This design was run with a modified .lib file in place of the original IHP SG13G2 PDK's. Gate delays, capacitances and power were changed (see the excerpt below), so these are not the results of the original IHP SG13G2. The PDK's .lef, .gds and wire RC files are unchanged.

**src/rtl/pipe_pkg.sv**
```systemverilog
// Shared definitions for the pipeline stage register: FSM state encodings
// and default payload width.
package pipe_pkg;

  localparam int DATA_W_DEF = 96;

  typedef enum logic [1:0] {
    EMPTY = 2'd0,
    ONE   = 2'd1,
    TWO   = 2'd2
  } state_e;

endpackage

```
**src/rtl/pipe_perf_cnt.sv**
```systemverilog
// Saturating 32-bit event counter clocked on the falling edge of Clk,
// used by pipe_stage_reg when PIPE_STAGE_PERF_EN is defined.
module pipe_perf_cnt (
  input  logic        Clk,
  input  logic        Clrn,
  input  logic        inc_i,
  output logic [31:0] cnt_o
);

  logic [31:0] cnt_q, cnt_d;

  always_comb begin
    cnt_d = cnt_q;
    if (inc_i && (cnt_q != 32'hFFFF_FFFF)) cnt_d = cnt_q + 32'd1;
  end

  always_ff @(negedge Clk or negedge Clrn) begin
    if (!Clrn) cnt_q <= '0;
    else       cnt_q <= cnt_d;
  end

  assign cnt_o = cnt_q;

endmodule

```
**src/rtl/pipe_stage_reg.sv**
```systemverilog
// Two-entry skid-buffered pipeline stage, state updates on negedge Clk.
// Optional stall/flush counters are enabled with macro PIPE_STAGE_PERF_EN.
module pipe_stage_reg
  import pipe_pkg::*;
#(
  parameter int                DATA_W = DATA_W_DEF,
  parameter logic [DATA_W-1:0] BUBBLE = {DATA_W{1'b0}}
) (
  input  logic              Clk,
  input  logic              Clrn,
  input  logic              flush,
  input  logic              stall,
  input  logic              in_valid,
  output logic              in_ready,
  input  logic [DATA_W-1:0] in_data,
  output logic              out_valid,
  input  logic              out_ready,
  output logic [DATA_W-1:0] out_data,
  output logic [1:0]        occupancy
`ifdef PIPE_STAGE_PERF_EN
  ,
  output logic [31:0]       stall_cnt,
  output logic [31:0]       flush_cnt
`endif
);

  state_e            state_q, state_d;
  logic [DATA_W-1:0] main_q, main_d;
  logic [DATA_W-1:0] skid_q, skid_d;
  logic              in_ready_q, in_ready_d;
  logic              accept, rel;

  assign out_valid = (state_q != EMPTY);
  assign accept    = in_valid & in_ready_q;
  assign rel       = out_valid & out_ready & ~stall;

  always_comb begin
    state_d = state_q;
    main_d  = main_q;
    skid_d  = skid_q;
    if (flush) begin
      state_d = EMPTY;
      main_d  = BUBBLE;
      skid_d  = BUBBLE;
    end else begin
      case (state_q)
        EMPTY: begin
          if (accept) begin
            state_d = ONE;
            main_d  = in_data;
          end
        end
        ONE: begin
          if (accept && rel) begin
            main_d = in_data;
          end else if (accept) begin
            state_d = TWO;
            skid_d  = in_data;
          end else if (rel) begin
            state_d = EMPTY;
            main_d  = BUBBLE;
          end
        end
        TWO: begin
          // in_ready is low here, so only a release can move the state
          if (rel) begin
            state_d = ONE;
            main_d  = skid_q;
            skid_d  = BUBBLE;
          end
        end
        default: begin
          state_d = EMPTY;
          main_d  = BUBBLE;
          skid_d  = BUBBLE;
        end
      endcase
    end
    in_ready_d = (state_d != TWO);
  end

  always_ff @(negedge Clk or negedge Clrn) begin
    if (!Clrn) begin
      state_q    <= EMPTY;
      main_q     <= BUBBLE;
      skid_q     <= BUBBLE;
      in_ready_q <= 1'b1;
    end else begin
      state_q    <= state_d;
      main_q     <= main_d;
      skid_q     <= skid_d;
      in_ready_q <= in_ready_d;
    end
  end

  assign in_ready  = in_ready_q;
  assign out_data  = main_q;
  assign occupancy = state_q;

`ifdef PIPE_STAGE_PERF_EN
  pipe_perf_cnt u_stall_cnt (
    .Clk   (Clk),
    .Clrn  (Clrn),
    .inc_i (stall & out_valid),
    .cnt_o (stall_cnt)
  );

  pipe_perf_cnt u_flush_cnt (
    .Clk   (Clk),
    .Clrn  (Clrn),
    .inc_i (flush),
    .cnt_o (flush_cnt)
  );
`endif

endmodule

```
**config.mk**
```make
export PLATFORM = ihp-sg13g2
export DESIGN_NAME = pipe_stage_reg
export DESIGN_NICKNAME = d
export VERILOG_FILES = /design/src/rtl/pipe_pkg.sv /design/src/rtl/pipe_perf_cnt.sv /design/src/rtl/pipe_stage_reg.sv
export SDC_FILE = /design/constraint.sdc
export NUM_CORES = 1
export LEC_CHECK = 0
export BUFFER_PORTS_ARGS = -buffer_cell sg13g2_buf_2
export CELL_PAD_IN_SITES_DETAIL_PLACEMENT = 1
export CELL_PAD_IN_SITES_GLOBAL_PLACEMENT = 2
export CORE_ASPECT_RATIO = 1.25
export CORE_MARGIN = 25
export CORE_UTILIZATION = 25
export DETAILED_ROUTE_END_ITERATION = 16
export LIB_FILES = /design/modified/sg13g2_stdcell_typ_1p20V_25C.lib
export PLACE_DENSITY = 0.67
export SETUP_SLACK_MARGIN = 0.1
export SLEW_MARGIN = 20
export SYNTH_ARGS = -nofsm -noshare
export SYNTH_HDL_FRONTEND = slang
export SYNTH_SLANG_ARGS = --single-unit
```
**constraint.sdc**
```tcl
create_clock -name Clk -period 1.5 [get_ports Clk]
set_input_delay 0.225 -clock Clk [delete_from_list [all_inputs] [get_ports Clk]]
set_output_delay 0.225 -clock Clk [all_outputs]
set_load 0.05 [all_outputs]
```
**ihp-sg13g2_excerpts/config.mk**
```make
# From ihp-sg13g2/config.mk (excerpt)
# A value set with ?= is a default, which the design's own settings replace.
export DONT_USE_CELLS += \
sg13g2_lgcp_1 \
sg13g2_sighold \
sg13g2_slgcp_1 \
sg13g2_dfrbp_2
export IO_PLACER_V ?= Metal2
export IO_PLACER_H ?= Metal3
export CORE_MARGIN ?= 17.5
export PLACE_DENSITY ?= 0.65
export MIN_ROUTING_LAYER    ?= Metal2
export MAX_ROUTING_LAYER    ?= Metal5
```
**ihp-sg13g2_excerpts/tech.lef**
```lef
# From ihp-sg13g2/lef/sg13g2_tech.lef (excerpt)
LAYER Metal1
  TYPE ROUTING ;
  DIRECTION HORIZONTAL ;
  PITCH 0.42 ;
  WIDTH 0.16 ;
END Metal1
LAYER Metal2
  TYPE ROUTING ;
  DIRECTION VERTICAL ;
  PITCH 0.48 ;
  WIDTH 0.20 ;
END Metal2
LAYER Metal3
  TYPE ROUTING ;
  DIRECTION HORIZONTAL ;
  PITCH 0.42 ;
  WIDTH 0.20 ;
END Metal3
LAYER Metal4
  TYPE ROUTING ;
  DIRECTION VERTICAL ;
  PITCH 0.48 ;
  WIDTH 0.20 ;
END Metal4
LAYER Metal5
  TYPE ROUTING ;
  DIRECTION HORIZONTAL ;
  PITCH 0.42 ;
  WIDTH 0.20 ;
END Metal5
# From ihp-sg13g2/lef/sg13g2_stdcell.lef (excerpt)
SITE CoreSite
  CLASS CORE ;
  SIZE 0.48 BY 3.78 ;
END CoreSite
```
**ihp-sg13g2_excerpts/setRC.tcl**
```tcl
# From ihp-sg13g2/setRC.tcl (excerpt)
# kohm/um and pF/um, for estimates until the routed wires are extracted.
set_layer_rc -layer Metal2 -resistance 2.53519E-03 -capacitance 1.69121E-04
set_layer_rc -layer Metal3 -resistance 1.54329E-03 -capacitance 1.82832E-04
set_layer_rc -layer Metal4 -resistance 6.31424E-04 -capacitance 1.66454E-04
set_layer_rc -layer Metal5 -resistance 6.84051E-04 -capacitance 8.57431E-05
set_wire_rc -signal -resistance 2.07259E-03 -capacitance 1.73072E-04
set_wire_rc -clock -resistance 2.48603E-03 -capacitance 1.44812E-04
```
**ihp-sg13g2_excerpts/modified/cells.lib**
```liberty
/* Modified .lib (not the original IHP SG13G2 values) */
/* An excerpt, not the whole library; the values are the modified ones that the flow read. Cells:
   for some kinds of gate, the type with the most total area after synthesis of the first run. The
   tables are samples, cut to their first index points. Everything else is left out. */
/* /design/modified/sg13g2_stdcell_typ_1p20V_25C.lib (modified) */
library (sg13g2_stdcell_typ_1p20V_25C) {
  delay_model : table_lookup;
  capacitive_load_unit (1,pf);
  leakage_power_unit : "1pW";
  time_unit : "1ns";
  voltage_unit : "1V";
  nom_voltage : 1.2;
  power_lut_template (POWER_7x7ds1) {
    variable_1 : input_transition_time;
    variable_2 : total_output_net_capacitance;
  }
  lu_table_template (TIMING_DELAY_7x7ds1) {
    variable_1 : input_net_transition;
    variable_2 : total_output_net_capacitance;
  }
  power_lut_template (passive_POWER_7x1ds1) {
    variable_1 : input_transition_time;
  }
  cell (sg13g2_a21oi_1) {
    area : 9.072;
    cell_leakage_power : 50.3699;
    pin (Y) {
      direction : "output";
      function : "!((A1*A2)+B1)";
      timing () {
        related_pin : "A1";
        timing_sense : negative_unate;
        timing_type : combinational;
        cell_rise (TIMING_DELAY_7x7ds1) {
          index_1 ("0.0186, 0.0966, 0.174");
          index_2 ("0.001, 0.0234, 0.039");
          values ( \
            "0.0314298, 0.119731, 0.180053", \
            "0.048674, 0.141479, 0.202085", \
            "0.0581135, 0.159763, 0.22114" \
          );
        }
      }
    }
    pin (A1) {
      direction : "input";
      capacitance : 0.00204947;
    }
    pin (A2) {
      direction : "input";
      capacitance : 0.00207365;
    }
    pin (B1) {
      direction : "input";
      capacitance : 0.00195724;
    }
  }
  cell (sg13g2_and2_1) {
    area : 9.072;
    cell_leakage_power : 53.6679;
    pin (X) {
      direction : "output";
      function : "(A*B)";
      timing () {
        related_pin : "A";
        timing_sense : positive_unate;
        timing_type : combinational;
        cell_rise (TIMING_DELAY_7x7ds1) {
          index_1 ("0.0186, 0.0966");
          index_2 ("0.001, 0.0234");
          values ( \
            "0.0464082, 0.0945574", \
            "0.068941, 0.117772" \
          );
        }
      }
    }
    pin (A) {
      direction : "input";
      capacitance : 0.00221203;
    }
    pin (B) {
      direction : "input";
      capacitance : 0.00220642;
    }
  }
  cell (sg13g2_buf_1) {
    area : 7.2576;
    cell_leakage_power : 78.3251;
    pin (X) {
      direction : "output";
      function : "A";
      timing () {
        related_pin : "A";
        timing_sense : positive_unate;
        timing_type : combinational;
        cell_rise (TIMING_DELAY_7x7ds1) {
          index_1 ("0.0186, 0.0966");
          index_2 ("0.001, 0.0234");
          values ( \
            "0.0477129, 0.110702", \
            "0.0796553, 0.143259" \
          );
        }
      }
    }
    pin (A) {
      direction : "input";
      capacitance : 0.00205968;
    }
  }
  cell (sg13g2_dfrbpq_1) {
    area : 48.9888;
    cell_leakage_power : 357.361;
    pin (Q) {
      direction : "output";
      function : "IQ";
      timing () {
        related_pin : "CLK";
        timing_sense : non_unate;
        timing_type : rising_edge;
        cell_rise (TIMING_DELAY_7x7ds1) {
          index_1 ("0.0186, 0.0966");
          index_2 ("0.001, 0.0234");
          values ( \
            "0.126613, 0.17946", \
            "0.157045, 0.210359" \
          );
        }
      }
    }
    pin (CLK) {
      direction : "input";
      capacitance : 0.00191108;
      internal_power () {
        rise_power (passive_POWER_7x1ds1) {
          index_1 ("0.0186, 0.0966");
          values ( \
            "0.00817463, 0.00788877" \
          );
        }
      }
    }
    pin (D) {
      direction : "input";
      capacitance : 0.000979538;
    }
    pin (RESET_B) {
      direction : "input";
      capacitance : 0.0035098;
    }
    ff (IQ,IQN) {
      clear : "RESET_B'";
      clocked_on : "CLK";
      next_state : "D";
    }
  }
  cell (sg13g2_inv_1) {
    area : 5.4432;
    cell_leakage_power : 32.7617;
    pin (Y) {
      direction : "output";
      function : "!(A)";
      timing () {
        related_pin : "A";
        timing_sense : negative_unate;
        timing_type : combinational;
        cell_rise (TIMING_DELAY_7x7ds1) {
          index_1 ("0.0186, 0.0966");
          index_2 ("0.001, 0.0234, 0.039");
          values ( \
            "0.0176856, 0.0730113, 0.110198", \
            "0.0342567, 0.109546, 0.148214" \
          );
        }
      }
    }
    pin (A) {
      direction : "input";
      capacitance : 0.00263805;
    }
  }
  cell (sg13g2_mux2_1) {
    area : 18.144;
    cell_leakage_power : 125.633;
    pin (X) {
      direction : "output";
      function : "(!S*A0)+(S*A1)";
      timing () {
        related_pin : "A0";
        timing_sense : positive_unate;
        timing_type : combinational;
        cell_rise (TIMING_DELAY_7x7ds1) {
          index_1 ("0.0186, 0.0966, 0.174");
          index_2 ("0.001, 0.0234, 0.039");
          values ( \
            "0.0777625, 0.147273, 0.190965", \
            "0.112718, 0.182556, 0.226343", \
            "0.136505, 0.207222, 0.25115" \
          );
        }
      }
      internal_power () {
        related_pin : "S";
        rise_power (POWER_7x7ds1) {
          index_1 ("0.0186, 0.0966");
          index_2 ("0.001, 0.0234, 0.039");
          values ( \
            "0.00934907, 0.00974109, 0.00976942", \
            "0.00925499, 0.00962713, 0.00968728" \
          );
        }
      }
    }
    pin (A0) {
      direction : "input";
      capacitance : 0.00183516;
    }
    pin (A1) {
      direction : "input";
      capacitance : 0.00190384;
    }
    pin (S) {
      direction : "input";
      capacitance : 0.0033332;
    }
  }
  cell (sg13g2_nand3_1) {
    area : 9.072;
    cell_leakage_power : 42.7206;
    pin (Y) {
      direction : "output";
      function : "!(A*B*C)";
      timing () {
        related_pin : "A";
        timing_sense : negative_unate;
        timing_type : combinational;
        cell_rise (TIMING_DELAY_7x7ds1) {
          index_1 ("0.0186, 0.0966");
          index_2 ("0.001, 0.0234");
          values ( \
            "0.0266433, 0.0929627", \
            "0.051266, 0.137663" \
          );
        }
      }
    }
    pin (A) {
      direction : "input";
      capacitance : 0.00215983;
    }
    pin (B) {
      direction : "input";
      capacitance : 0.00225712;
    }
    pin (C) {
      direction : "input";
      capacitance : 0.00223438;
    }
  }
  cell (sg13g2_nor2b_1) {
    area : 9.072;
    cell_leakage_power : 104.206;
    pin (Y) {
      direction : "output";
      function : "!(A+!B_N)";
      timing () {
        related_pin : "A";
        timing_sense : negative_unate;
        timing_type : combinational;
        cell_rise (TIMING_DELAY_7x7ds1) {
          index_1 ("0.0186, 0.0966, 0.174");
          index_2 ("0.001, 0.0234, 0.039");
          values ( \
            "0.0303769, 0.144556, 0.2221", \
            "0.0500985, 0.17489, 0.252533", \
            "0.06073, 0.20365, 0.282518" \
          );
        }
      }
      internal_power () {
        related_pin : "B_N";
        rise_power (POWER_7x7ds1) {
          index_1 ("0.0186, 0.0966");
          index_2 ("0.001, 0.0234");
          values ( \
            "0.00410389, 0.00426121", \
            "0.00401018, 0.00421155" \
          );
        }
      }
    }
    pin (A) {
      direction : "input";
      capacitance : 0.00271884;
    }
    pin (B_N) {
      direction : "input";
      capacitance : 0.00210731;
    }
  }
  cell (sg13g2_o21ai_1) {
    area : 9.072;
    cell_leakage_power : 89.9144;
    pin (Y) {
      direction : "output";
      function : "!((A1+A2)*B1)";
      timing () {
        related_pin : "A1";
        timing_sense : negative_unate;
        timing_type : combinational;
        cell_rise (TIMING_DELAY_7x7ds1) {
          index_1 ("0.0186, 0.0966, 0.174");
          index_2 ("0.001, 0.0234");
          values ( \
            "0.0614942, 0.205737", \
            "0.0877204, 0.235549", \
            "0.104773, 0.261064" \
          );
        }
      }
    }
    pin (A1) {
      direction : "input";
      capacitance : 0.00256238;
    }
    pin (A2) {
      direction : "input";
      capacitance : 0.00253886;
    }
    pin (B1) {
      direction : "input";
      capacitance : 0.00243932;
    }
  }
}
```
# results with the modified .lib
# The excerpt's cells in the synthesized netlist of the first run
# cell n area_um2
set synth_cell_usage {}
lappend synth_cell_usage {dfrbpq_1 195 9552.8}
lappend synth_cell_usage {mux2_1 96 1741.8}
lappend synth_cell_usage {nor2b_1 155 1406.2}
lappend synth_cell_usage {and2_1 98 889.1}
lappend synth_cell_usage {a21oi_1 87 789.3}
lappend synth_cell_usage {buf_1 60 435.5}
lappend synth_cell_usage {nand3_1 26 235.9}
lappend synth_cell_usage {inv_1 32 174.2}
lappend synth_cell_usage {o21ai_1 3 27.2}
lappend synth_cell_usage {{types not in the excerpt (13)} 374 4290.7}
lappend synth_cell_usage {total 1126 19542.6}

# results with the modified .lib
==> results of run 1 <==
-- power by group --
part | switching [mW] | total, mW | internal, mW
clock | 2.51 | 7.96 | 5.45
sequential | 0.196 | 5.87 | 5.68
combinational | 1.91 | 4.48 | 2.57
total | 4.61 | 18.3 | 13.7
-- cell families (layout without fill, tap and decap cells) --
group | after synthesis | count (layout) | share of synthesized area
AOI/OAI and AO/OA | 200 | 200 | 0.113
buffers and inverters | 159 | 908 | 0.0785
DFF | 195 | 195 | 0.489
muxes | 96 | 96 | 0.0891
and+or+nand+nor | 476 | 476 | 0.231
-- cell usage after synthesis, types with 32 or more instances --
| master | count | area [sq um] |
|---|---|---|
| a21oi_1 | 87 | 789 |
| a221oi_1 | 53 | 769 |
| a22oi_1 | 57 | 618 |
| and2_1 | 98 | 889 |
| and3_1 | 55 | 699 |
| buf_1 | 60 | 435 |
| buf_2 | 40 | 363 |
| dfrbpq_1 | 195 | 9550 |
| inv_1 | 32 | 174 |
| mux2_1 | 96 | 1740 |
| nor2b_1 | 155 | 1410 |
| nor3_1 | 87 | 789 |
-- routing by layer --
metal / vias to the layer above / track usage / share of wire
Metal5: - / 0 / 0
Metal4: 0 / 0.000391 / 0.0080
Metal3: 89 / 0.120 / 0.45
Metal2: 4990 / 0.177 / 0.54
Metal1: 5629 / - / -
-- worst max-delay path, stage by stage --
cell	delay, ps
buf_16	50
nand2b_2	120
buf_8	90
buf_8	70
o21ai_1	100
buf_4	150
buf_8	90
nand3_1	90
a221oi_1	100
-- cells in the final DEF, fill, tap and decap left out, types with 68 or more instances in the layout --
| cell type | Yosys | layout |
|---|---|---|
| and2_1 | 98 | 97 |
| dfrbpq_2 | 0 | 99 |
| buf_2 | 40 | 146 |
| inv_1 | 32 | 227 |
| mux2_1 | 96 | 96 |
| a21oi_2 | 0 | 68 |
| buf_8 | 12 | 192 |
| nor2b_1 | 155 | 154 |
| buf_16 | 2 | 102 |
| buf_1 | 60 | 226 |
| dfrbpq_1 | 195 | 96 |
-- registers in the layout, indices dropped and copies added, names as in the netlist --
name       flops
out_data      96
in_ready       1
skid_q        96
occupancy      2
-- per-stage QoR --
step | instance area (sq um) | hold slack (ps) | TNS [ps] | worst slack (ps) | std cells
CTS | 32000 | 221 | -22550 | -181 | 1825
detailed placement | 24100 | 208 | -83610 | -549 | 1485
floorplan | 20400 | 250 | -32520 | -222 | 1126
finish | 32800 | 228 | -22530 | -154 | 1875
global route | 32800 | 235 | -29480 | -212 | 1875
global placement | 24100 | 205 | -84070 | -549 | 1483
-- timing repair --
item                       CTS  global route
pin swaps                   81            64
setup endpoints to repair  293           293
hold buffers                 0             0
setup buffers               94            50
gates resized for setup    496            53
hold endpoints to repair     0             0
-- area by class of cell --
class / count / area, sq um / share of cell area
clock buffers: 49 / 2220 / 0.0678
clock inverters: 198 / 1080 / 0.0329
inverters: 31 / 180 / 0.00548
multi-input cells: 772 / 9470 / 0.289
flip-flops and latches: 195 / 9730 / 0.297
repair buffers: 630 / 10100 / 0.308
-- how the worst min path moves through the flow --
stage,start,cells past startpoint,endpoint
after CTS,out_data[85],2,out_data[85]
after floorplan,skid_q[16],2,out_data[16]
final,out_data[13],2,out_data[13]
after global routing,out_data[13],2,out_data[13]
after detailed placement,out_data[81],2,out_data[81]
after global placement,out_data[85],2,out_data[85]
==> results.json, run 1 <==
{
  "status": "complete, but fails checks",
  "violations": "max-fanout violations, negative setup slack",
  "nets": 1976,
  "ios": 202,
  "crit_start": "stall",
  "setup_viol": 290,
  "grt-ovfl-total": 0,
  "diodes": 0,
  "drive_gt1_frac": 0.378,
  "crit_end": "out_data[31]",
  "metal2_length_mm": 33.2,
  "ant_nets": 0,
  "drv_fanout": 1,
  "clockBufferDepth": 3,
  "grt_pass1_vias": 11700,
  "regToRegSetupSlack_ps": 10,
  "cts_tree": "built",
  "wl_metal4_um": 494,
  "power_mw": 18.3,
  "synth.cell_area_sq_um": 19500,
  "rsz0062_at_grt": "yes",
  "power.density_nw_per_um2": 559,
  "wire_per_inst_um": 32.8,
  "dr.pass1.iters": 4,
  "drcViolationCount": 0,
  "regToRegEndpoint": "out_data[17]",
  "tightest_slew_ps": 184,
  "reg2reg_depth": 10,
  "wl_metal3_mm": 27.8,
  "cts_sinks": 195,
  "worstSetupPathType": "in2reg",
  "avgViaCountPerCell": 5.71,
  "reg2reg_from": "occupancy[1]",
  "fin_util": 0.424,
  "report.final.slew_viol_count": 0,
  "ir_worst_vdd_mv": 13.4,
  "ys_ff_latch": 195,
  "startpoint_type": "input pin",
  "placementRows": 82,
  "synth.avg_cell_area_sq_um": 17.4,
  "vias": 10700,
  "finClkSkew_ps": 16.9,
  "coreArea_sq_um": 77400,
  "drt_iter0_drc": 428,
  "syn_to_final_growth_pct": 67.7,
  "port_buffers": 201,
  "ys_types": 22,
  "setup_ws_ps": -154,
  "hold_path.class": "reg2reg",
  "cts_buffers": 49,
  "cts_root_buf": "buf_16",
  "synthCells": 1126,
  "dieArea_sq_um": 109000,
  "clkTransAtPathRegs_ps": 20,
  "place_congestion": 0.539,
  "grt_max_degree": 17,
  "finalWirelength_mm": 61.6,
  "start_util": 0.253,
  "required_ps": 950,
  "yosys_warnings": 1,
  "worstSkewPairLatency_ps": 320,
  "taps": 0,
  "antenna_found_initial": 0,
  "grt_pass1_wl_mm": 90.4,
  "h-tree-depth": 5,
  "yosysSeqAreaShare": 0.489,
  "grtUsageTotal": 0.0730,
  "final.fill_count": 5109,
  "synth_ff_type": "dfrbpq_1",
  "end_kind": "flop",
  "die_h_um": 363,
  "die_w_um": 300,
  "cp.arrival_ps": 1100,
  "dpl.hpwl_mm": 44.2,
  "relSlewSlack": 0.927,
  "drv_cap": 0,
  "hold_viol_final": 0,
  "leakagePower_nw": 1420,
  "crit_path_max_fanout": 8,
  "syn_nets": 1228
}
(Power assumes the default switching activity.)
==> run 2: changes to the inputs <==
--- a/config.mk
+++ b/config.mk
@@ -6,14 +6,15 @@
 export NUM_CORES = 1
 export LEC_CHECK = 0
 export BUFFER_PORTS_ARGS = -buffer_cell sg13g2_buf_2
-export CELL_PAD_IN_SITES_DETAIL_PLACEMENT = 1
-export CELL_PAD_IN_SITES_GLOBAL_PLACEMENT = 2
+export CELL_PAD_IN_SITES_DETAIL_PLACEMENT = 0
+export CELL_PAD_IN_SITES_GLOBAL_PLACEMENT = 1
 export CORE_ASPECT_RATIO = 1.25
 export CORE_MARGIN = 25
 export CORE_UTILIZATION = 25
 export DETAILED_ROUTE_END_ITERATION = 16
 export LIB_FILES = /design/modified/sg13g2_stdcell_typ_1p20V_25C.lib
-export PLACE_DENSITY = 0.67
+export PLACE_DENSITY = 0.6
+export REMOVE_ABC_BUFFERS = 1
 export SETUP_SLACK_MARGIN = 0.1
 export SLEW_MARGIN = 20
 export SYNTH_ARGS = -nofsm -noshare
# results with the modified .lib
==> results.json, run 2 (synthesized netlist as in run 1, its figures left out) <==
{
  "drv_fanout": 1,
  "finClkSkew_ps": 14.7,
  "cts_buffers": 49,
  "power.density_nw_per_um2": 554,
  "grt_use_metal2": 0.144,
  "stdcell_area_sq_um": 32600,
  "grt_pass1_wl_mm": 81.4,
  "grt_max_degree": 17,
  "pwr-share-comb": 0.242,
  "dieArea_sq_um": 109000,
  "post-place-ws_ps": -563,
  "finalWirelength_mm": 55.3,
  "setup_ws_ps": -143,
  "relSlewSlack": 0.913,
  "required_ps": 960,
  "port_buffers": 201,
  "cp_top_family": "buffers and inverters",
  "drcViolationCount": 0,
  "status": "complete, but fails checks",
  "h-tree-depth": 5,
  "end_kind": "flop",
  "crit_path_max_fanout": 8,
  "worstSkewPairLatency_ps": 310,
  "cp.arrival_ps": 1100,
  "slowest_delay_ps": 120,
  "start_util": 0.253,
  "critPathMostFrequentCell": "buf_16",
  "cts_tree": "built",
  "leakagePower_nw": 1490,
  "drt_iter0_drc": 539,
  "ios": 202,
  "diodes": 0,
  "final_common_cell": "inv_1",
  "switching_share": 0.242,
  "busiest_layer": "Metal2",
  "regToRegSetupSlack_ps": 130,
  "clockBufferDepth": 3,
  "die_w_um": 300,
  "clkTransAtPathRegs_ps": 20,
  "switchingPower_mw": 4.37,
  "final_cell_mix": "227 x inv_1, 208 x buf_1, 191 x buf_8",
  "coreArea_sq_um": 77400,
  "placementRows": 82,
  "syn_to_final_growth_pct": 66.6,
  "grtUsageTotal": 0.0656,
  "cts_root_buf": "buf_16",
  "antenna_found_initial": 0,
  "place_congestion": 0.545,
  "pwr-share-clk": 0.433,
  "cts_sinks": 195,
  "hold_path.class": "reg2reg",
  "ir_worst_vdd_mv": 7.06,
  "grt-ovfl-total": 0,
  "grt_pass1_vias": 11200,
  "vias": 10300,
  "report.final.slew_viol_count": 0,
  "grt_use_metal4": 0.000235,
  "die_h_um": 363,
  "worst-path-buf-inv": 7,
  "final.setup.tns_ps": -19230,
  "taps": 0,
  "tightest_slew_ps": 217,
  "cell_internal_pwr_mw": 13.7,
  "worstSetupPathType": "in2reg",
  "ant_nets": 0,
  "critPathSlowestCell": "buf_8",
  "wire_per_inst_um": 29.8,
  "setup_viol": 291,
  "crit_chain": "buf_16, nand2b_1, buf_8, a22oi_1, buf_8, buf_16, buf_16, buf_16, buf_16, and3_1, nor3_2",
  "dpl_cell_area_sq_um": 23700,
  "rsz0062_at_grt": "yes",
  "nets": 1956,
  "seqPwrFrac": 0.325,
  "violations": "max-fanout violations, negative setup slack",
  "grt_util_metal3": 0.120,
  "power_mw": 18.1,
  "drive_gt1_frac": 0.364,
  "dr.pass1.iters": 6,
  "dpl.hpwl_mm": 40.8,
  "hold_viol_final": 0,
  "startpoint_type": "input pin",
  "drv_cap": 0,
  "avgViaCountPerCell": 5.56
}
run 2: changes by cell type in the layout (fill, tap and decap cells not counted), sizes merged:
cell,change
buf,-20
run 2: through the flow:
step                instances   util  hold slack (ps)
global placement         1491  0.306              211
floorplan                 999      -              246
detailed placement       1494  0.307              214
global route             1855  0.421              228
finish                   1855  0.421              221
CTS                      1821  0.404              221
run 2: worst paths after layout:
path | endpoint | start | cells after the start
max in group asynchronous | skid_q[77] | Clrn | 3
min in group asynchronous | out_data[32] | Clrn | 2
max reg2reg | out_data[39] | occupancy[1] | 9
min | out_data[82] | out_data[82] | 2
min reg2reg | out_data[82] | out_data[82] | 2
max | out_data[67] | stall | 11
run 2: layout make-up:
type | count | area [sq um]
Fill cell | 4626 | 44800
Timing Repair Buffer | 610 | 10100
Sequential cell | 195 | 9730
Multi-Input combinational cell | 772 | 9270
Clock buffer | 49 | 2220
Clock inverter | 198 | 1080
Inverter | 31 | 172
run 2: timing repair:
action | CTS | global route
pin swaps | 105 | 71
setup buffers | 81 | 34
gates cloned | 0 | 0
setup endpoints to repair | 292 | 293
hold buffers | 0 | 0
hold endpoints to repair | 0 | 0
gates resized for setup | 484 | 115
run 2: tightest hold or removal path, stage by stage (launching register included):
cell      delay, ps
dfrbpq_2        150
a21oi_2          20
nor3_1           20
run 2: routing by layer:
metal   vias to the layer above  routed length, um
Metal3                       86              27900
Metal4                        2                484
Metal1                     5602                  -
Metal2                     4626              26900
Metal5                        -                  1
run 2: power groups by stage:
| stage | registers, mW | clock network [mW] | logic (mW) |
|---|---|---|---|
| 5_1_grt | 5.89 | 8.37 | 4.64 |
| 2_1_floorplan | 6.30 | 0.385 | 0.891 |
| 3_3_place_gp | 5.76 | 0.385 | 2.83 |
| 4_1_cts | 5.86 | 7.86 | 4.05 |
| 6_report | 5.86 | 7.82 | 4.37 |
| 3_5_place_dp | 5.76 | 0.385 | 2.85 |
